File: src/rtl/signed_pair_accum.sv
// Windowed saturating accumulator for the signed sample pair from the autoinst_signed/sub stage.
// Each window's sum, sample count and active-low overflow flag are presented on a valid/ready output.
module signed_pair_accum #(
    parameter int WIDTH_ACC = 8,
    parameter int WINDOW    = 4
) (
    input  logic                        clk,
    input  logic                        reset,
    input  logic                        in_valid,
    output logic                        in_ready,
    input  logic signed [1:0]           an_outputpre,
    input  logic signed [1:0]           another_output,
    input  logic        [1:0]           an_output2,
    output logic                        out_valid,
    input  logic                        out_ready,
    output logic signed [WIDTH_ACC-1:0] sum_out,
    output logic        [7:0]           sum_cnt,
    output logic                        ovf_l
);

    typedef enum logic [1:0] {
        IDLE  = 2'd0,
        ACCUM = 2'd1,
        HOLD  = 2'd2
    } state_t;

    localparam logic [WIDTH_ACC-1:0] ACC_MAX = {1'b0, {(WIDTH_ACC-1){1'b1}}};
    localparam logic [WIDTH_ACC-1:0] ACC_MIN = {1'b1, {(WIDTH_ACC-1){1'b0}}};
    localparam logic [7:0]           WINDOW_CNT = 8'(WINDOW);

    state_t                      state_r;
    logic signed [WIDTH_ACC-1:0] acc_r;
    logic        [7:0]           cnt_r;
    logic                        sat_r;

    logic                        accept_s;
    logic                        close_s;
    logic                        clamp_s;
    logic signed [WIDTH_ACC-1:0] a_ext_s;
    logic signed [WIDTH_ACC-1:0] b_ext_s;
    logic signed [WIDTH_ACC-1:0] term_s;
    logic signed [WIDTH_ACC-1:0] base_acc_s;
    logic signed [WIDTH_ACC-1:0] next_acc_s;
    logic        [7:0]           next_cnt_s;
    logic        [WIDTH_ACC:0]   add_res_s;

    // Returns {clamp, result}; overflow shows up as disagreement of the two top bits of the widened sum.
    function automatic logic [WIDTH_ACC:0] sat_add(
        input logic [WIDTH_ACC-1:0] a,
        input logic [WIDTH_ACC-1:0] b
    );
        logic [WIDTH_ACC:0]   wide;
        logic [WIDTH_ACC-1:0] res;
        logic                 clamp;
        wide  = {a[WIDTH_ACC-1], a} + {b[WIDTH_ACC-1], b};
        clamp = (wide[WIDTH_ACC] != wide[WIDTH_ACC-1]);
        if (clamp) begin
            res = wide[WIDTH_ACC] ? ACC_MIN : ACC_MAX;
        end else begin
            res = wide[WIDTH_ACC-1:0];
        end
        return {clamp, res};
    endfunction

    assign in_ready = (state_r != HOLD);

    // Next-step accumulator, count and window-close decision for the sample on the input.
    always_comb begin
        accept_s = in_valid && (state_r != HOLD);
        a_ext_s  = {{(WIDTH_ACC-2){an_outputpre[1]}}, an_outputpre};
        b_ext_s  = {{(WIDTH_ACC-2){another_output[1]}}, another_output};
        if (an_output2[0]) begin
            term_s = a_ext_s + b_ext_s;
        end else begin
            term_s = {WIDTH_ACC{1'b0}};
        end
        if (state_r == IDLE) begin
            base_acc_s = {WIDTH_ACC{1'b0}};
            next_cnt_s = 8'd1;
        end else begin
            base_acc_s = acc_r;
            next_cnt_s = cnt_r + 8'd1;
        end
        add_res_s  = sat_add(base_acc_s, term_s);
        clamp_s    = add_res_s[WIDTH_ACC];
        next_acc_s = add_res_s[WIDTH_ACC-1:0];
        close_s    = (next_cnt_s == WINDOW_CNT) || an_output2[1];
    end

    // Window FSM with the result registers loaded on the edge that closes the window.
    always_ff @(posedge clk or posedge reset) begin
        if (reset) begin
            state_r   <= IDLE;
            acc_r     <= {WIDTH_ACC{1'b0}};
            cnt_r     <= 8'd0;
            sat_r     <= 1'b0;
            sum_out   <= {WIDTH_ACC{1'b0}};
            sum_cnt   <= 8'd0;
            out_valid <= 1'b0;
            ovf_l     <= 1'b1;
        end else begin
            case (state_r)
                IDLE, ACCUM: begin
                    if (accept_s) begin
                        acc_r <= next_acc_s;
                        cnt_r <= next_cnt_s;
                        sat_r <= sat_r | clamp_s;
                        if (close_s) begin
                            state_r   <= HOLD;
                            out_valid <= 1'b1;
                            sum_out   <= next_acc_s;
                            sum_cnt   <= next_cnt_s;
                            ovf_l     <= ~(sat_r | clamp_s);
                        end else begin
                            state_r <= ACCUM;
                        end
                    end else begin
                        state_r <= state_r;
                    end
                end
                HOLD: begin
                    if (out_ready) begin
                        state_r   <= IDLE;
                        out_valid <= 1'b0;
                        acc_r     <= {WIDTH_ACC{1'b0}};
                        cnt_r     <= 8'd0;
                        sat_r     <= 1'b0;
                    end else begin
                        state_r <= HOLD;
                    end
                end
                default: begin
                    state_r   <= IDLE;
                    out_valid <= 1'b0;
                    acc_r     <= {WIDTH_ACC{1'b0}};
                    cnt_r     <= 8'd0;
                    sat_r     <= 1'b0;
                end
            endcase
        end
    end

endmodule

File: config.mk
export PLATFORM = ihp-sg13g2
export DESIGN_NAME = signed_pair_accum
export DESIGN_NICKNAME = d
export VERILOG_FILES = /design/src/rtl/signed_pair_accum.sv
export SDC_FILE = /design/constraint.sdc
export NUM_CORES = 1
export LEC_CHECK = 0
export BUFFER_PORTS_ARGS = -buffer_cell sg13g2_buf_2
export CAP_MARGIN = 20
export CORE_AREA = 18 18 146 149
export DETAILED_ROUTE_END_ITERATION = 6
export DIE_AREA = 0 0 164 167
export GPL_ROUTABILITY_DRIVEN = 0
export PLACE_DENSITY_LB_ADDON = 0.1
export SLEW_MARGIN = 5
export SYNTH_ARGS = -nofsm -noshare
export SYNTH_HDL_FRONTEND = slang
export SYNTH_SLANG_ARGS = --single-unit
File: constraint.sdc
create_clock -name clk -period 1.7 [get_ports clk]
set_input_delay 0.085 -clock clk [delete_from_list [all_inputs] [get_ports clk]]
set_output_delay 0.085 -clock clk [all_outputs]
set_load 0.005 [all_outputs]
==> summary.txt, run 1 <==
final setup vio count: 0
final cell count without fillers: 316
synthesized area: 3990 sq um
GRT Util Overall: 4.17%
max-cap violations: 0
Post-CTS Setup Bufs: 0
Gates resized, CTS repair: 0
Crit. End Element: flip-flop
Cells after Synth: 259
LEAKAGE: 752 nW
Mapped Nets: 269
reg2reg path depth: 8
FP Rows: 34
placed cell count: 304
Distinct cells, synth: 33
layout cell share with drive strength beyond 1: 14.9%
vias in the first global route: 2096
average routed wire per standard cell: 25.1 microns
outcome: complete, no violations
Via density: 6.29
Crit. Startpoint: cnt_r[0]
setup TNS: 0 ps
Worst Tran Pin Value: 354 ps
worst-skew pair later-pin latency: 230 ps
Metal2 Track Usage GR: 9.50%
CTS tree: built
Max Clock Skew: 5.23 ps
Worst Setup EP: sum_out[4]
CTS H-tree lvls: 3
maximum fanout along the worst path: 7
max-fanout violation count: 0
buffers plus inverters on the worst setup path: 2
fin crit period: 1540 ps
Die X: 164 microns
synth warn: 1
sequential share of power: 60.4%
Max rail drop VDD: 6.38 mV
Worst-path clk slew: 50 ps
CP max stage delay: 250 ps
first-pass GRT wire length: 13000 microns
Hold Vio Cnt, Final: 0
slowest CP cell: dfrbpq_1
die area: 27400 sq um
r2r setup slk: 160 ps
critical path class: flip-flop to flip-flop
highest clock rate: 649 MHz
drt drc: 0
Crit path arrival time: 1650 ps
Worst slew margin: 85.9%
diodes inserted: 0
commonest non-fill, non-tap cell in the layout: dfrbpq_1
Hold Path Class: input port to flip-flop
die height: 167 microns
Power Internal: 1.93 mW
largest net degree at the start of global routing: 9
wire length on Metal4: 128 microns
DP HPWL: 6190 microns
Tap Cells: 0
part of the cycle the worst path needs: 90.7%
Metal4 usage: 0%
RSZ-0062 raised after global routing: false
startpoint class of the critical path: flip-flop
Power Dens Cells: 581 nW/um^2
# IOs: 29
post-layout net count: 325
WL Metal2: 3820 microns
reg2reg start: cnt_r[0]
Initial Util: 24.3%
IO Port Bufs: 28
Top delay family on crit path: simple AND/OR/NAND/NOR gates
DRT Pass-1 Iters: 4
Yosys reg bits: 37
r2r endpoint: sum_out[4]
routing usage on Metal3: 7.34%
CP most frequent cell: buf_1
GRT overflow: 0
combinational share of power: 23.7%
hold-fix buffer count after cts: 0
Stages on worst setup path: 8
worst path required time: 1810 ps
Sw Pwr: 676 uW
CTS Buffer Depth: 2
Slew Limit Fails: 0
sequential area share after synthesis: 45.4%
core area: 16400 sq um
CTS Sinks: 37
syn avg cell area: 15.4 sq um
CTS Buf Count: 9
ANT nets after route: 0
Switching Share: 26.0%
Root Buffer: buf_4
CP cell instances: and3_2 -> and4_1 -> nor3_1 -> nand2b_1 -> a22oi_1 -> buf_1 -> buf_1 -> mux2_1
via count: 1988
initial antenna violation count: 0
Metal3 wire len: 3980 microns
Clock Power Share: 16.0%
most frequent cells in the layout: dfrbpq_1 (37), nand2_1 (35), o21ai_1 (31), buf_2 (31), buf_1 (26)
area added between synthesis and finish: 12.5%
final wirelength: 7930 microns
Iter 0 DRT Violations: 103
Top Usage Layer GRT: Metal2
==> cell families after synthesis <==
family | synth area share [%]
AO/OA/AOI/OAI | 18.0
XOR/XNOR | 4.36
buffers and inverters | 4.77
flip-flops | 45.4
multiplexers | 2.73
AND/OR/NAND/NOR | 24.7
==> metal layers <==
layer | share of wire, % | vias up
Metal4 | 1.6 | 0
Metal2 | 48 | 913
Metal3 | 50 | 24
Metal5 | 0 | -
Metal1 | - | 1051
==> registers in the layout, indices dropped and copies added (netlist names) <==
register / count
cnt_r: 8
sum_cnt: 8
ovf_l: 1
out_valid: 1
sum_out: 8
sat_r: 1
acc_r: 8
state_r: 2
==> through the flow <==
step	worst slack [ps]	instance area [sq um]	power, mW	util [%]	hold slack, ps
2_1_floorplan	343	3990	1.96	-	208
3_3_place_gp	170	4340	2.23	26.5	277
3_5_place_dp	179	4340	2.22	26.5	277
4_1_cts	145	4490	2.64	27.4	83.7
5_1_grt	10.3	4490	2.77	27.4	82.7
6_report	158	4490	2.61	27.4	89.2
==> worst min-delay path, cell delays in order <==
cell     delay [ps]
buf_2            80
a21oi_1          70
nor2_1           40
==> cell usage after synthesis <==
library cell,instances,area share (%)
or4_1,3,1.1
nand4_1,4,1.1
nand2b_1,3,0.68
a221oi_1,3,1.1
and4_1,2,0.73
and3_2,1,0.32
nor4_2,2,1.1
nor3_2,1,0.41
or3_1,2,0.64
buf_2,6,1.4
mux2_1,6,2.7
buf_1,3,0.55
and2_1,6,1.4
inv_1,13,1.8
nor3_1,10,2.3
or2_1,1,0.23
nor2b_1,2,0.45
nor4_1,5,1.4
nand3_1,7,1.6
nand2_2,1,0.27
o21ai_1,31,7.0
nand2_1,35,6.4
dfrbpq_1,37,45
xnor2_1,7,2.5
a21o_1,15,4.8
and2_2,1,0.27
buf_4,3,1.1
a21oi_1,15,3.4
xor2_1,5,1.8
a22oi_1,5,1.4
and3_1,2,0.64
nor2_1,21,3.8
a21oi_2,1,0.36
==> cell type report <==
type,instances,area (sq um)
Clock buffer,9,131
Clock inverter,3,16.3
Fill cell,1168,11900
Inverter,13,70.8
Multi-Input combinational cell,197,1990
Sequential cell,37,1810
Timing Repair Buffer,57,470
==> power groups by stage <==
| stage | clock network (mW) | logic (mW) | registers (mW) |
|---|---|---|---|
| floorplan | 0 | 0.401 | 1.56 |
| global placement | 0 | 0.640 | 1.60 |
| detailed placement | 0 | 0.630 | 1.59 |
| CTS | 0.434 | 0.636 | 1.58 |
| global route | 0.462 | 0.712 | 1.60 |
| finish | 0.416 | 0.617 | 1.57 |
==> how the worst min path moves through the flow <==
stage                          start    endpoint  slack (ps)  cells after the start
after global placement    sum_out[2]  sum_out[2]         280                      2
after floorplan             in_valid   out_valid         210                      2
after global routing        in_valid   out_valid          80                      3
final                       in_valid   out_valid          90                      3
after detailed placement  sum_out[0]  sum_out[0]         280                      2
after CTS                   in_valid   out_valid          80                      3
Power figures use the tool's default switching activity.
==> run 2: changes to the inputs <==
--- a/config.mk
+++ b/config.mk
@@ -5,7 +5,7 @@
 export SDC_FILE = /design/constraint.sdc
 export NUM_CORES = 1
 export LEC_CHECK = 0
-export BUFFER_PORTS_ARGS = -buffer_cell sg13g2_buf_2
+export BUFFER_PORTS_ARGS = -buffer_cell sg13g2_buf_4
 export CAP_MARGIN = 20
 export CORE_AREA = 18 18 146 149
 export DETAILED_ROUTE_END_ITERATION = 6
==> run 2 against run 1 <==
  * Via count is 1.1% lower
  * Clock skew is 2.3 ps lower
  * Sequential share of layout area is 1.4 points lower
==> summary.txt, run 2 (same netlist as run 1, synthesis figures left out) <==
CTS Sinks: 37 (unchanged)
Power Dens Cells: 575 nW/um^2 (was 581 nW/um^2)
Root Buffer: buf_4 (unchanged)
drt drc: 0 (unchanged)
# IOs: 29 (unchanged)
worst-skew pair later-pin latency: 230 ps (about the same)
die area: 27400 sq um (unchanged)
startpoint class of the critical path: flip-flop (unchanged)
fin crit period: 1510 ps (was 1540 ps)
slowest CP cell: dfrbpq_1 (unchanged)
Tap Cells: 0 (unchanged)
FP Rows: 34 (unchanged)
Gates resized, CTS repair: 0 (unchanged)
Iter 0 DRT Violations: 89 (was 103)
DP HPWL: 6410 microns (was 6190 microns)
GRT overflow: 0 (unchanged)
Crit path arrival time: 1620 ps (was 1650 ps)
CTS H-tree lvls: 3 (unchanged)
setup TNS: 0 ps (unchanged)
IO Port Bufs: 28 (unchanged)
DRT Pass-1 Iters: 4 (unchanged)
max-cap violations: 0 (unchanged)
vias in the first global route: 2125 (was 2096)
core area: 16400 sq um (unchanged)
Via density: 6.19 (was 6.29)
hold-fix buffer count after cts: 0 (unchanged)
Hold Vio Cnt, Final: 0 (unchanged)
CTS Buf Count: 9 (unchanged)
average routed wire per standard cell: 25.8 microns (was 25.1 microns)
Crit. End Element: flip-flop (unchanged)
Max rail drop VDD: 3.17 mV (was 6.38 mV)
CTS tree: built (unchanged)
Die X: 164 microns (unchanged)
Initial Util: 24.3% (unchanged)
largest net degree at the start of global routing: 9 (unchanged)
Top delay family on crit path: simple AND/OR/NAND/NOR gates (unchanged)
diodes inserted: 0 (unchanged)
critical path class: flip-flop to flip-flop (unchanged)
maximum fanout along the worst path: 8 (was 7)
via count: 1967 (was 1988)
Hold Path Class: input port to flip-flop (unchanged)
CTS Buffer Depth: 2 (unchanged)
buffers plus inverters on the worst setup path: 2 (unchanged)
placed cell count: 306 (was 304)
first-pass GRT wire length: 13400 microns (was 13000 microns)
Worst Tran Pin Value: 401 ps (was 354 ps)
Worst slew margin: 84.0% (was 85.9%)
most frequent cells in the layout: dfrbpq_1 (37), buf_4 (37), nand2_1 (35) (was dfrbpq_1 (37), nand2_1 (35), o21ai_1 (31), buf_2 (31), buf_1 (26))
Max Clock Skew: 2.92 ps (was 5.23 ps)
ANT nets after route: 0 (unchanged)
final wirelength: 8210 microns (was 7930 microns)
CP max stage delay: 250 ps (about the same)
initial antenna violation count: 0 (unchanged)
die height: 167 microns (unchanged)
part of the cycle the worst path needs: 88.5% (was 90.7%)
worst path required time: 1810 ps (about the same)
CP cell instances: and3_2 -> and4_1 -> nor3_1 -> nand2b_1 -> a22oi_1 -> buf_1 -> buf_2 -> mux2_1 (was and3_2 -> and4_1 -> nor3_1 -> nand2b_1 -> a22oi_1 -> buf_1 -> buf_1 -> mux2_1)
Slew Limit Fails: 0 (unchanged)
final cell count without fillers: 318 (was 316)
max-fanout violation count: 0 (unchanged)
Worst-path clk slew: 40 ps (was 50 ps)
area added between synthesis and finish: 16.6% (was 12.5%)
outcome: complete, no violations (unchanged)
layout cell share with drive strength beyond 1: 14.8% (was 14.9%)
highest clock rate: 664 MHz (was 649 MHz)
LEAKAGE: 747 nW (was 752 nW)
Post-CTS Setup Bufs: 0 (unchanged)
GRT Util Overall: 4.36% (was 4.17%)
RSZ-0062 raised after global routing: false (unchanged)
post-layout net count: 327 (was 325)
final setup vio count: 0 (unchanged)
run 2: cell count changes in the layout (fill, tap and decap cells not counted):
cell	delta
buf_2	-28
buf_1	+2
buf_4	+28
run 2: final cells by class:
cell class / instances / area (sq um)
clock buffer: 9 / 131
multi-input combinational: 197 / 1990
timing repair buffer: 59 / 637
clock inverter: 3 / 16.3
sequential: 37 / 1810
inverter: 13 / 70.8
fill: 1155 / 11800
run 2: metrics by stage:
step / hold slack [ps] / total power, mW / setup slack, ps / area [sq um] / util [%]
finish: 72.1 / 2.68 / 195 / 4660 / 28.4
global route: 56.1 / 2.86 / 44.4 / 4660 / 28.4
CTS: 50.7 / 2.72 / 187 / 4660 / 28.4
detailed placement: 279 / 2.29 / 207 / 4510 / 27.5
global placement: 284 / 2.30 / 200 / 4510 / 27.5
floorplan: 208 / 1.96 / 343 / 3990 / -
run 2: worst paths after layout:
check | end | slack, ps | cells after the start | from
max | sum_out[3] | 190 | 8 | cnt_r[0]
min | out_valid | 70 | 3 | in_valid
min in group asynchronous | cnt_r[3] | 180 | 2 | reset
max in group asynchronous | sum_out[2] | 1060 | 4 | reset
min reg2reg | sum_out[5] | 290 | 2 | sum_out[5]
max reg2reg | sum_out[3] | 190 | 8 | cnt_r[0]
run 2: layer usage:
metal / vias to the layer above / wire, microns / GRT usage (%)
Metal1: 1060 / - / -
Metal2: 895 / 4170 / 10.1
Metal3: 12 / 3990 / 7.54
Metal4: 0 / 57 / 0.0489
Metal5: - / 0 / 0
run 2: power by group:
group          switching (mW)  internal (mW)  total, mW
registers               0.113           1.46       1.57
logic                   0.363          0.327      0.690
clock network           0.216          0.199      0.416
run 2: worst min-delay path, cell delays in order:
cell,delay [ps]
buf_4,70
a21oi_1,70
nor2_1,40
